--- config.mk ---
export PLATFORM = asap7
export DESIGN_NAME = dec_gray2bin_seq
export DESIGN_NICKNAME = d
export VERILOG_FILES = /design/src/rtl/dec_gray2bin_seq.sv
export SDC_FILE = /design/constraint.sdc
export NUM_CORES = 1
export LEC_CHECK = 0
export BUFFER_PORTS_ARGS = -buffer_cell BUFx2_ASAP7_75t_R
export CELL_PAD_IN_SITES_DETAIL_PLACEMENT = 1
export CELL_PAD_IN_SITES_GLOBAL_PLACEMENT = 1
export CORE_MARGIN = 1.5
export CORE_UTILIZATION = 50
export CORNER = WC
export CTS_CLUSTER_DIAMETER = 10
export CTS_CLUSTER_SIZE = 28
export DETAILED_ROUTE_END_ITERATION = 16
export GPL_TIMING_DRIVEN = 0
export HOLD_SLACK_MARGIN = 15.0
export PLACE_DENSITY_LB_ADDON = 0.15
export SYNTH_ARGS = -nofsm -noshare
export SYNTH_HDL_FRONTEND = slang
export SYNTH_SLANG_ARGS = --single-unit
export TNS_END_PERCENT = 100
--- constraint.sdc ---
# times in ps, capacitances in fF
create_clock -name clk -period 720 [get_ports clk]
set_clock_uncertainty 20 [all_clocks]
set_input_delay 72 -clock clk [delete_from_list [all_inputs] [get_ports clk]]
set_output_delay 72 -clock clk [all_outputs]
set_load 10 [all_outputs]
--- src/rtl/dec_gray2bin_seq.sv ---
// Bit-serial Gray-to-binary decoder: one bit per clock, MSB first, with a
// valid/ready handshake on both sides and the result held until it is consumed.
//
// state | meaning
// IDLE  | waiting for a word; in_ready high, last result kept on out_bin
// SHIFT | decoding one bit per clock from WIDTH-1 down to 0
// HOLD  | result presented with out_valid until out_ready
module dec_gray2bin_seq #(
    parameter int WIDTH = 10
) (
    input  logic             clk,
    input  logic             rst_n,
    input  logic             in_valid,
    output logic             in_ready,
    input  logic [WIDTH-1:0] in_gray,
    output logic             out_valid,
    input  logic             out_ready,
    output logic [WIDTH-1:0] out_bin,
    output logic             busy
);

    localparam int IW = (WIDTH > 1) ? $clog2(WIDTH) : 1;

    typedef enum logic [1:0] {
        IDLE  = 2'd0,
        SHIFT = 2'd1,
        HOLD  = 2'd2
    } state_t;

    state_t           r_state;
    state_t           w_state_nxt;
    logic [WIDTH-1:0] r_gray;
    logic [WIDTH-1:0] r_acc;
    logic [WIDTH-1:0] r_out;
    logic [IW-1:0]    r_idx;
    logic             r_prev;
    logic             w_bit;
    logic [WIDTH-1:0] w_acc_nxt;
    logic             w_last;

    assign w_bit  = r_prev ^ r_gray[r_idx];
    assign w_last = (r_idx == '0);

    always_comb begin
        w_acc_nxt        = r_acc;
        w_acc_nxt[r_idx] = w_bit;
    end

    always_comb begin
        w_state_nxt = IDLE;
        case (r_state)
            IDLE:    w_state_nxt = in_valid ? SHIFT : IDLE;
            SHIFT:   w_state_nxt = w_last ? HOLD : SHIFT;
            HOLD:    w_state_nxt = out_ready ? IDLE : HOLD;
            default: w_state_nxt = IDLE;
        endcase
    end

    always_ff @(posedge clk or negedge rst_n) begin
        if (!rst_n) begin
            r_state <= IDLE;
        end else begin
            r_state <= w_state_nxt;
        end
    end

    always_ff @(posedge clk or negedge rst_n) begin
        if (!rst_n) begin
            r_gray <= '0;
            r_acc  <= '0;
            r_out  <= '0;
            r_idx  <= '0;
            r_prev <= 1'b0;
        end else begin
            case (r_state)
                IDLE: begin
                    if (in_valid) begin
                        r_gray <= in_gray;
                        r_acc  <= '0;
                        r_prev <= 1'b0;
                        r_idx  <= IW'(WIDTH - 1);
                    end
                end
                SHIFT: begin
                    r_acc  <= w_acc_nxt;
                    r_prev <= w_bit;
                    r_idx  <= r_idx - IW'(1);
                    // Only the completed word ever reaches the output register.
                    if (w_last) begin
                        r_out <= w_acc_nxt;
                    end
                end
                default: ;
            endcase
        end
    end

    assign in_ready  = (r_state == IDLE);
    assign out_valid = (r_state == HOLD);
    assign busy      = (r_state == SHIFT) || (r_state == HOLD);
    assign out_bin   = r_out;

endmodule
# Yosys cells after proc, flatten, opt, wreduce, memory -nomap -nowiden
# Cells that the tools add are included.
# word_totals
regBits,37
input_bits,14
output_inout_bits,13
elab_cells,36
# classes
n_addsub,1
order_cmp,2
n_eq_ne,3
muxes,15
bitwise_logic,1
reduce_logical,8
# ops
op,count
$pmux W10 S2,1
$bwmux W10,1
$mux W10,1
$pmux W4 S2,1
$pmux W2 S3,1
$reduce_and A2 Y1,3
$lt A4 B5 Y1 const B,1
$bmux W1 S4,1
$demux W1 S4,1
$ge A4 B1 Y1 const B,1
$logic_not A4 Y1,1
$mux W1,4
$mux W2,2
$mux W4,1
$sub A4 B1 Y4 const B,1
$eq A2 B1 Y1 const B,1
$eq A2 B2 Y1 const B,1
$logic_not A2 Y1,1
$ne A2 B2 Y1 const B,1
$pmux W1 S2,1
$reduce_bool A2 Y1,1
$logic_and A1 B1 Y1,1
$logic_or A1 B1 Y1,1
$xor A1 B1 Y1,1

# Longest topological paths before layout
# Gate-level depths: netlist (run 1).
# depth
depth_word,6
ltp_mapped,9
depth_no_buf,6

# Least setup slack after synthesis (run 1)
# OpenSTA, ideal clock, no wires.
# synth_path
path_kind,reg-to-reg
from,register r_idx[1]
to,register r_acc[4]
setup_ps,33.0
t_arrival_ps,443.6
t_required_ps,667.0
slack_ps,223.5
path_stages_with_launch,10
n_path_buf,3
period_less_slack_ps,496.5
cell_sequence,DFFASRHQNx1 > BUFx6f > AND2x4 > AOI21x1 > AOI211x1 > OA33x2 > XNOR2x1 > BUFx6f > AO32x1 > BUFx3
# synth_via
elab_chain_cells,6
elab_cells_between_ends,10
cone_classes,order compare: 2; mux: 6; bitwise: 1; reduce/logical: 1
# synth_rtl
item,line,rtl
start: declaration,35,logic [IW-1:0] r_idx;
start signal: assignment,81,r_idx <= IW'(WIDTH - 1);
start signal: assignment,87,r_idx <= r_idx - IW'(1);
$lt A4 B5 Y1 (implied by the code) or $ge A4 B1 Y1 (tied branches),46,w_acc_nxt[r_idx] = w_bit;
$logic_and A1 B1 Y1 (implied by the code),46,
$mux W1 (implied by the code),46,
$demux W1 S4,46,
$bwmux W10 *,46,
$pmux W10 S2 *,75,case (r_state)
end signal: assignment,85,r_acc <= w_acc_nxt;
end: declaration,33,logic [WIDTH-1:0] r_acc;
# Every way passes the cells marked *; elsewhere a longest branch is shown, timed or not. The select of a mux whose other input is x is not followed.
# A chain may end at the register's enable or synchronous reset.

# Final worst setup path (run 1)
# layout_path
from,register r_state[0]
to,output busy
# layout_via
elab_chain_cells,2
elab_cells_between_ends,3
cone_classes,eq/ne: 2; reduce/logical: 1
# layout_rtl
item,line,rtl
start: declaration,30,state_t r_state;
start signal: assignment,63,r_state <= w_state_nxt;
$eq A2 B1 Y1 or $eq A2 B2 Y1 (tied branches),100,assign busy = (r_state == SHIFT) || (r_state == HOLD);
$logic_or A1 B1 Y1 *,100,
end: declaration,19,output logic busy
# Every way passes the cells marked *; elsewhere a longest branch is shown, timed or not.

==> impl_metrics.py, run 1 <==
metrics = {
    "run_status": {
        "outcome": "completed",
    },
    "drt": {
        "m3_length_um": 318,
        "wl_m4_um": 40,
        "vias": 2128,
        "drt-m2-wl_um": 218,
        "vias_per_cell": 6.063,
        "drt-pass1-iter-count": 3,
        "drc_errors": 0,
        "drtAntennaViolNets": 0,
        "wl_um": 588,
        "wl_per_cell_um": 1.675,
        "first_iter_violations": 30,
    },
    "yosys": {
        "synth_compound_area_share_pct": 21.97,
        "syn_area_um2": 29.60,
        "synth.yosys.seq_area_share_pct": 46.11,
        "synth.avg_cell_area_um2": 0.1377,
        "synth-adder-area-share_pct": 0,
        "synthTopCellsByArea": "DFFASRHQNx1 (46%), AO21x1 (7.1%), AOI21x1 (5.1%)",
        "yosysMostFrequentCell": "DFFASRHQNx1",
        "ys_async_sr_fraction_pct": 100.0,
        "synthesis.instances": 215,
        "synth_cell_type_count": 28,
        "synth_top_area_share_pct": 46.11,
        "synth_comb_area_leader": "compound AO/OA/AOI/OAI gates",
        "ys_top_cells_by_count": "DFFASRHQNx1 (36), INVx1 (30), AO21x1 (24)",
        "synth-xor-area-share_pct": 0.5911,
        "yosysTopAreaCell": "DFFASRHQNx1",
        "yosys_register_bits": 36,
        "ys_warn_count": 1,
        "ys.flop_type": "DFFASRHQNx1",
        "synth-simple-area-share_pct": 19.95,
    },
    "grt": {
        "grt_max_degree": 37,
        "grt_pass1_wl_um": 976,
        "grt_pass1_vias": 2091,
        "gr-total-overflow": 0,
        "grt_usage_pct": 6.729,
    },
    "critical_path": {
        "cpPeakStageDelay_ps": 108,
        "crit_path_max_fanout": 10,
        "endpoint": "busy",
        "worst_path_most_repeated_cell": "BUFx2",
        "r2r_start": "r_idx[1]",
        "path_cells": "INVx1, BUFx3, AND2x2, BUFx2, OR2x2, BUFx2",
        "crit_path_start_kind": "flop",
        "timing.rr.end": "r_acc[7]",
        "reg2reg_depth": 9,
        "slowest_stage": "DFFASRHQNx1",
        "reg2reg_slack_ps": 178,
        "crit_required_ps": 628,
        "arrival_ps": 487,
        "crit_start": "r_state[0]",
        "critPathKind": "flop to output pin",
        "endpoint_kind": "output pin",
    },
    "final_layout": {
        "nNetsFinal": 309,
        "antenna_cells": 0,
        "area_growth_pct": 22.22,
        "drive_gt1_share_pct": 31.53,
        "finalInstanceArea_um2": 36.17,
        "fillers": 464,
    },
    "clock_tree": {
        "worstSkewPairLatency_ps": 78,
        "cts-root-buf": "BUFx2",
        "ctsHtreeMaxLevel": 2,
        "clkSlewWorstSetupHoldPaths_ps": 50,
        "cts_made_buffers": 5,
        "cts.sinks": 36,
        "tritoncts": "built",
        "postCtsSetupBuffers": 0,
        "cts.path.max_buffers": 2,
    },
    "sta": {
        "post-route-min-period_ps": 579.2,
        "rsz0062_at_grt": "false",
        "setup_viol": 0,
        "slew_headroom_pct": 24.13,
        "tightest_slew_ps": 242.8,
        "finalCritPeriodShare_pct": 80.44,
        "finalHoldViolCount": 0,
        "finalSetupTns_ps": 0,
        "fmax_mhz": 1727,
        "slew_violations": 0,
    },
    "place": {
        "io_buffers": 26,
        "gp_congestion": 0.5170,
        "dp_hpwl_um": 440.2,
        "placed_area_um2": 34.66,
    },
    "flow_run": {
        "max-cap-violations": 0,
    },
    "floorplan": {
        "die_w_um": 10.69,
        "num_io_pins": 27,
        "placementRows": 28,
        "initial_core_util_pct": 51.06,
        "coreArea_um2": 57.97,
        "die-height_um": 10.69,
        "die_area_um2": 114.3,
    },
    "power_and_ir_drop": {
        "vdd.ir_drop.worst_v": 0.001664,
        "p_leak_nw": 341.7,
        "p_per_area_mw_per_mm2": 8415,
    },
    "min_path": {
        "min_path_type": "input pin to asynchronous set/reset pin",
    },
}
==> metal layers <==
metal,track usage (%),part of all wire (%)
M6,0,0
M7,0,0
M2,13.32,37
M5,1.634,1.9
M3,15.14,54
M4,2.296,6.8
==> critical path, delay by kind of cell (launching register included) <==
family,cells,cell delay [ps]
DFF,1,108
buffers and inverters,4,198
and+or+nand+nor,2,100
==> stage by stage <==
| stage | utilization [%] | hold slack (ps) | power, mW | setup WS (ps) | std cells |
|---|---|---|---|---|---|
| 2_1_floorplan | - | 23.75 | 0.2512 | 223.5 | 250 |
| 3_3_place_gp | 59.78 | 63.72 | 0.2771 | 193.4 | 332 |
| 3_5_place_dp | 59.78 | 64.83 | 0.2799 | 190.9 | 332 |
| 4_1_cts | 62.40 | 16.15 | 0.3054 | 139.4 | 351 |
| 5_1_grt | 62.40 | 17.78 | 0.3157 | 122.0 | 351 |
| 6_report | 62.40 | 6.094 | 0.3044 | 140.8 | 351 |
==> report_power, final <==
group / switching, mW / internal (mW)
Sequential: 0.0151 / 0.0748
Combinational: 0.107 / 0.0812
Clock: 0.0143 / 0.0111
==> worst min-delay path by stage <==
| stage | from | endpoint |
|---|---|---|
| final | rst_n | out_bin[2] |
| after global routing | in_gray[8] | r_gray[8] |
| after CTS | rst_n | r_idx[0] |
| after detailed placement | out_bin[3] | out_bin[3] |
| after global placement | out_bin[9] | out_bin[9] |
| after floorplan | rst_n | out_bin[0] |
==> cell families (layout without fill, tap and decap cells) <==
kind of cell | Yosys count | after routing
other cells | 1 | 36
compound gates | 60 | 60
buf+inv | 52 | 97
flops | 36 | 36
xor+xnor | 1 | 1
simple gates | 65 | 65
==> final cells by class <==
| cell class | count | area (um2) | area share (%) |
|---|---|---|---|
| Timing Repair Buffer | 38 | 2.770 | 7.658 |
| Sequential cell | 36 | 13.65 | 37.73 |
| Inverter | 31 | 1.385 | 3.829 |
| Tie cell | 36 | 1.575 | 4.353 |
| Clock buffer | 7 | 0.6415 | 1.773 |
| Tap cell | 56 | 1.633 | 4.514 |
| Multi-Input combinational cell | 126 | 12.58 | 34.78 |
| Buffer | 21 | 1.939 | 5.361 |
==> placed cells by master (no fill, tap or decap), drive strengths merged <==
cell / n
AND5: 4
NOR2: 14
AO221: 3
OAI21: 2
INV: 31
TIEHI: 36
OR3: 9
AND3: 10
AND4: 3
NAND2: 9
OA21: 6
OA33: 1
AOI21: 13
AO211: 1
AOI211: 1
AO21: 24
BUF: 66
OR2: 2
XNOR2: 1
AND2: 14
DFFASRHQN: 36
OA211: 2
AO32: 7
==> timing repair <==
action	CTS	global route
resized for setup	0	0
hold endpoints to repair	11	0
hold buffers	12	0
==> sequential cells by signal, summed over array words and instances (netlist names) <==
name and count:
r_acc 9, r_gray 10, out_bin 10, r_idx 4
r_prev 1, r_state 2
Note: power is estimated with default switching activity, not from simulation.
==> run 2, diff against run 1 <==
--- a/config.mk
+++ b/config.mk
@@ -9,7 +9,7 @@
 export CELL_PAD_IN_SITES_DETAIL_PLACEMENT = 1
 export CELL_PAD_IN_SITES_GLOBAL_PLACEMENT = 1
 export CORE_MARGIN = 1.5
-export CORE_UTILIZATION = 50
+export CORE_UTILIZATION = 42
 export CORNER = WC
 export CTS_CLUSTER_DIAMETER = 10
 export CTS_CLUSTER_SIZE = 28
==> constraint.sdc (replaced) <==
# times in ps, capacitances in fF
create_clock -name clk -period 470 [get_ports clk]
set_clock_uncertainty 20 [all_clocks]
set_input_delay 47 -clock clk [delete_from_list [all_inputs] [get_ports clk]]
set_output_delay 47 -clock clk [all_outputs]
set_load 10 [all_outputs]
==> run 2 against run 1 <==
  * The run now ends with setup timing unresolved
  * Worst setup slack worse by 160 ps
  * Critical path depth up 3
  * Largest power group unchanged
  * Global-route usage decreased by 0.42 points
  * Wire length up 9.9%
  * Die area increased by 14%
  * Flip-flop and latch count stayed put
==> impl_metrics.py, run 2 (synthesis results as in run 1) <==
metrics = {
    "critical_path": {
        "r2r_start": "r_idx[1]",
        "crit_cells": 9,
        "reg2reg_depth": 9,
        "critPathBufInv": 3,
        "crit_path_max_fanout": 8,
        "endpoint_kind": "flop",
        "crit_required_ps": 500,
        "crit_path_start_kind": "flop",
        "cpPeakStageDelay_ps": 100,
        "critPathTopFamily": "compound AO/OA/AOI/OAI gates",
        "worst_path_most_repeated_cell": "BUFx6f",
        "slowest_stage": "DFFASRHQNx1",
        "reg2reg_slack_ps": -19,
        "arrival_ps": 519,
        "critPathKind": "flop to flop",
        "path_cells": "BUFx6f, AND2x4, AO211x2, OA211x2, OA33x2, XNOR2x1, BUFx6f, BUFx2, AO21x1",
        "timing.rr.end": "r_acc[8]",
    },
    "min_path": {
        "min_path_type": "input pin to flop",
        "hold-path-endpoint": "r_gray[2]",
        "hold_depth": 4,
        "hp-start": "in_gray[2]",
    },
    "sta": {
        "whs_ps": 24.48,
        "finalCritPeriodShare_pct": 104.0,
        "slew_violations": 0,
        "rsz0062_at_grt": "true",
        "slew_headroom_pct": 22.76,
        "finalHoldViolCount": 0,
        "setup_slack_ps": -18.96,
        "finalSetupTns_ps": -75.80,
        "tightest_slew_ps": 247.2,
        "fmax_mhz": 2045,
        "post-route-min-period_ps": 489.0,
        "setup_viol": 9,
    },
    "drt": {
        "first_iter_violations": 64,
        "wl_um": 646,
        "drt-pass1-iter-count": 4,
        "top_layer": "M5",
        "m3_length_um": 342,
        "drc_errors": 0,
        "vias_per_cell": 5.921,
        "drt-m2-wl_um": 244,
        "wl_per_cell_um": 1.709,
        "wl_m4_um": 41,
        "drtAntennaViolNets": 0,
        "vias": 2238,
    },
    "grt": {
        "grt_pass1_wl_um": 1023,
        "grt_max_degree": 37,
        "gr-total-overflow": 0,
        "grt_usage_pct": 6.312,
        "grt_pass1_vias": 2213,
    },
    "floorplan": {
        "die-height_um": 11.39,
        "initial_core_util_pct": 43.66,
        "placementRows": 30,
        "num_io_pins": 27,
        "die_w_um": 11.39,
        "die_area_um2": 129.8,
        "coreArea_um2": 67.80,
    },
    "final_layout": {
        "finalNonFillerCells": 378,
        "fillers": 516,
        "area_growth_pct": 30.54,
        "final_cell_mix": "BUFx2 (74), DFFASRHQNx1 (36), TIEHIx1 (36)",
        "final_common_cell": "BUFx2",
        "antenna_cells": 0,
        "nNetsFinal": 334,
        "drive_gt1_share_pct": 37.11,
        "finalInstanceArea_um2": 38.64,
        "final_util_pct": 56.99,
    },
    "clock_tree": {
        "ctsHtreeMaxLevel": 2,
        "tritoncts": "built",
        "cts.path.max_buffers": 2,
        "worstSkewPairLatency_ps": 77,
        "clkSlewWorstSetupHoldPaths_ps": 49,
        "cts_made_buffers": 5,
        "cts-root-buf": "BUFx2",
        "cts.sinks": 36,
    },
    "place": {
        "gp_congestion": 0.5257,
        "placed_area_um2": 34.77,
        "dp_hpwl_um": 440.2,
        "io_buffers": 26,
        "place_inst": 336,
    },
    "run_status": {
        "violations": "setup timing",
        "outcome": "finished with violations",
    },
    "power_and_ir_drop": {
        "p_per_area_mw_per_mm2": 12960,
        "vdd.ir_drop.worst_v": 0.002721,
        "p_leak_nw": 375.0,
    },
    "flow_run": {
        "max-cap-violations": 0,
    },
}
## run 2: layout make-up
cell class	count	area, um2	share of cell area, %
buffer	14	1.720	4.453
clock buffer	5	0.3645	0.9434
inverter	31	1.400	3.623
multi-input combinational	126	12.71	32.91
sequential	36	13.65	35.32
tap	60	1.750	4.528
tie	36	1.575	4.075
timing repair buffer	70	5.468	14.15
## run 2: how the worst max path moves through the flow
stage	end	from
after CTS	r_acc[3]	r_idx[1]
after floorplan	r_acc[4]	r_idx[1]
final	r_acc[8]	r_idx[1]
after detailed placement	r_acc[4]	r_idx[1]
after global routing	r_acc[8]	r_idx[1]
after global placement	r_acc[5]	r_idx[1]
## run 2: worst min-delay path, delay by kind of cell
family | cells | cell delay [ps]
AO/OA/AOI/OAI | 1 | 30
buffers and inverters | 3 | 75
## run 2: report_power, final
part,total [mW],leakage [nW],internal [mW],switching [mW]
combinational,0.336,288,0.157,0.179
clock,0.0296,4.71,0.00857,0.0210
sequential,0.135,82.0,0.115,0.0201
total,0.501,375,0.280,0.220
## run 2: metrics by stage
stage	total power [mW]	setup WS, ps
2_1_floorplan	0.3847	-25.18
3_3_place_gp	0.4267	-55.75
3_5_place_dp	0.4295	-59.61
4_1_cts	0.4848	-24.96
5_1_grt	0.5197	-24.22
6_report	0.5008	-18.96
## run 2: layer usage
| metal | global-route usage (%) | vias to the layer above |
|---|---|---|
| M7 | 0 | - |
| M2 | 12.63 | 1254 |
| M5 | 1.936 | 0 |
| M6 | 0 | 0 |
| M1 | - | 885 |
| M4 | 2.444 | 18 |
| M3 | 13.57 | 81 |
## run 2: timing repair
item / in CTS / in global routing
hold buffers: 24 / 1
endpoints found under the setup margin: 13 / 14
gates resized for setup: 8 / 8
endpoints found under the hold margin: 47 / 7
setup buffers: 9 / 10
gates cloned: 0 / 0
pin swaps: 4 / 11
==> run 3, diff against run 2 <==
--- a/config.mk
+++ b/config.mk
@@ -5,6 +5,7 @@
 export SDC_FILE = /design/constraint.sdc
 export NUM_CORES = 1
 export LEC_CHECK = 0
+export ABC_AREA = 1
 export BUFFER_PORTS_ARGS = -buffer_cell BUFx2_ASAP7_75t_R
 export CELL_PAD_IN_SITES_DETAIL_PLACEMENT = 1
 export CELL_PAD_IN_SITES_GLOBAL_PLACEMENT = 1
==> run 3 against run 2 <==
  * The flow now finishes without violations
  * Global-route usage is 0.45 points lower
  * First-iteration DRC count is 30% lower
  * Combinational power is 7.1% lower
  * Non-clock buffer count is 7 lower
  * Count of clock-buffer cells in the layout is 2 higher
  * Worst setup slack better by 26 ps
  * Critical path type unchanged
==> impl_metrics.py, run 3 <==
metrics = {
    "grt": {
        "grt_usage_pct": 5.867,
        "gr-total-overflow": 0,
        "grt_max_degree": 37,
        "grt_pass1_wl_um": 1014,
        "grt_pass1_vias": 2133,
    },
    "critical_path": {
        "crit_path_max_fanout": 5,
        "arrival_ps": 487,
        "reg2reg_depth": 10,
        "path_cells": "BUFx12, NAND2x2, NOR2x2, NAND2x2, NAND2x2, NOR2x2, NAND3x1, NAND2x2, AOI21x1, OAI21x1",
        "crit_path_start_kind": "flop",
        "crit_required_ps": 494,
        "cpPeakStageDelay_ps": 109,
        "worst_path_most_repeated_cell": "NAND2x2",
        "endpoint_kind": "flop",
        "critPathKind": "flop to flop",
        "slowest_stage": "DFFASRHQNx1",
    },
    "clock_tree": {
        "cts_made_buffers": 5,
        "cts-root-buf": "BUFx2",
        "worstSkewPairLatency_ps": 81,
        "tritoncts": "built",
        "cts.sinks": 36,
        "ctsHtreeMaxLevel": 2,
        "cts.path.max_buffers": 2,
        "clkSlewWorstSetupHoldPaths_ps": 58,
    },
    "drt": {
        "drt-pass1-iter-count": 2,
        "m3_length_um": 321,
        "wl_per_cell_um": 1.554,
        "vias_per_cell": 5.531,
        "drt-m2-wl_um": 222,
        "drtAntennaViolNets": 0,
        "wl_um": 600,
        "drc_errors": 0,
        "wl_m4_um": 40,
        "vias": 2135,
        "first_iter_violations": 45,
    },
    "power_and_ir_drop": {
        "vdd.ir_drop.worst_v": 0.002856,
        "p_switching_mw": 0.2449,
        "power_frac_comb_pct": 62.3,
        "p_leak_nw": 380.5,
        "swShare_pct": 48.92,
        "p_seq_share_pct": 28.0,
        "p_total_mw": 0.5005,
        "clkPwrFrac_pct": 9.7,
        "p_per_area_mw_per_mm2": 12610,
        "internal-power_mw": 0.2553,
    },
    "yosys": {
        "ys_top_cells_by_count": "NOR2x1 (38), DFFASRHQNx1 (36), INVx1 (28)",
        "yosysTopAreaCell": "DFFASRHQNx1",
        "ys.flop_type": "DFFASRHQNx1",
        "synth.avg_cell_area_um2": 0.1411,
        "yosysMostFrequentCell": "NOR2x1",
        "synth_top_area_share_pct": 45.20,
        "synthesis.instances": 214,
        "synthTopCellsByArea": "DFFASRHQNx1 (45%), NOR2x1 (11%), AOI21x1 (8.1%)",
        "yosys_register_bits": 36,
        "ys_async_sr_fraction_pct": 100.0,
        "syn_area_um2": 30.20,
        "ys_warn_count": 1,
        "synth_cell_type_count": 24,
        "synth.yosys.seq_area_share_pct": 45.20,
    },
    "sta": {
        "finalSetupTns_ps": 0,
        "slew_headroom_pct": 25.28,
        "tightest_slew_ps": 239.1,
        "setup_viol": 0,
        "fmax_mhz": 2159,
        "slew_violations": 0,
        "finalCritPeriodShare_pct": 98.55,
        "finalHoldViolCount": 0,
        "setup_slack_ps": 6.812,
        "post-route-min-period_ps": 463.2,
        "rsz0062_at_grt": "true",
    },
    "place": {
        "dp_hpwl_um": 419.4,
        "place_inst": 335,
        "place_ws_ps": -5.954,
        "io_buffers": 26,
        "gp_congestion": 0.5180,
    },
    "final_layout": {
        "antenna_cells": 0,
        "final_common_cell": "BUFx2",
        "nNetsFinal": 339,
        "finalNonFillerCells": 386,
        "area_growth_pct": 31.48,
        "final_cell_mix": "BUFx2 (75), NOR2x1 (38), DFFASRHQNx1 (36), TIEHIx1 (36), INVx1 (28)",
        "drive_gt1_share_pct": 36.81,
    },
    "run_status": {
        "outcome": "completed",
    },
    "min_path": {
        "hold_depth": 4,
        "min_path_type": "input pin to flop",
    },
    "flow_run": {
        "max-cap-violations": 0,
    },
    "floorplan": {
        "placementRows": 30,
        "die_w_um": 11.48,
        "num_io_pins": 27,
        "coreArea_um2": 68.23,
        "die-height_um": 11.48,
        "initial_core_util_pct": 44.25,
        "die_area_um2": 131.7,
    },
}
run 3: timing repair:
| item | CTS | global route |
|---|---|---|
| setup buffers | 8 | 3 |
| gates resized for setup | 3 | 6 |
| setup endpoints to repair | 19 | 18 |
| hold endpoints to repair | 49 | 4 |
| pin swaps | 3 | 6 |
| hold buffers | 27 | 4 |
| gates cloned | 1 | 0 |
run 3: kinds of logic after synthesis:
| group | share of synthesized area, % |
|---|---|
| AND/OR/NAND/NOR | 25.21 |
| AO/OA/AOI/OAI | 21.05 |
| buffers and inverters | 7.871 |
| flip-flops | 45.20 |
| XOR/XNOR | 0.5311 |
| other | 0.1449 |
run 3: worst paths after layout:
kind | from | endpoint | slack [ps]
max | r_idx[1] | r_acc[5] | 7
min | in_gray[2] | r_gray[2] | 22
max reg2reg | r_idx[1] | r_acc[5] | 7
min reg2reg | r_prev | r_prev | 72
max in group asynchronous | rst_n | out_bin[5] | 339
min in group asynchronous | rst_n | r_idx[0] | 30
run 3: worst max-delay path: cells and delay by family (launching register included):
kind                   cells  cell delay [ps]
buffers and inverters      1               53
AND/OR/NAND/NOR            7              189
flip-flops                 1              109
AO/OA/AOI/OAI              2               53
run 3: routing by layer:
| layer | part of all wire (%) | GRT usage (%) |
|---|---|---|
| M4 | 6.7 | 2.002 |
| M2 | 37 | 11.92 |
| M3 | 54 | 12.71 |
| M5 | 2.7 | 1.726 |
| M6 | 0 | 0 |
| M7 | 0 | 0 |
run 3: power by group through the flow:
stage,Sequential [mW],Clock [mW],Combinational [mW]
2_1_floorplan,0.141,0,0.250
3_3_place_gp,0.144,0,0.285
3_5_place_dp,0.145,0,0.288
4_1_cts,0.140,0.0493,0.306
5_1_grt,0.143,0.0509,0.329
6_report,0.140,0.0486,0.312
run 3: stage by stage:
step / cell area, um2 / util (%) / hold slack, ps
finish: 39.70 / 58.18 / 21.92
global route: 39.70 / 58.18 / 15.58
CTS: 39.00 / 57.16 / 15.95
detailed placement: 35.37 / 51.84 / 63.61
global placement: 35.37 / 51.84 / 62.97
floorplan: 31.73 / - / -1.248
run 3: final cells by class:
type | count | area (um2)
Clock inverter | 1 | 0.1021
Clock buffer | 7 | 0.7727
Timing Repair Buffer | 68 | 5.132
Inverter | 31 | 1.487
Tap cell | 60 | 1.750
Tie cell | 36 | 1.575
Multi-Input combinational cell | 138 | 14.33
Buffer | 9 | 0.9040
Sequential cell | 36 | 13.65
Fill cell | 518 | 28.53
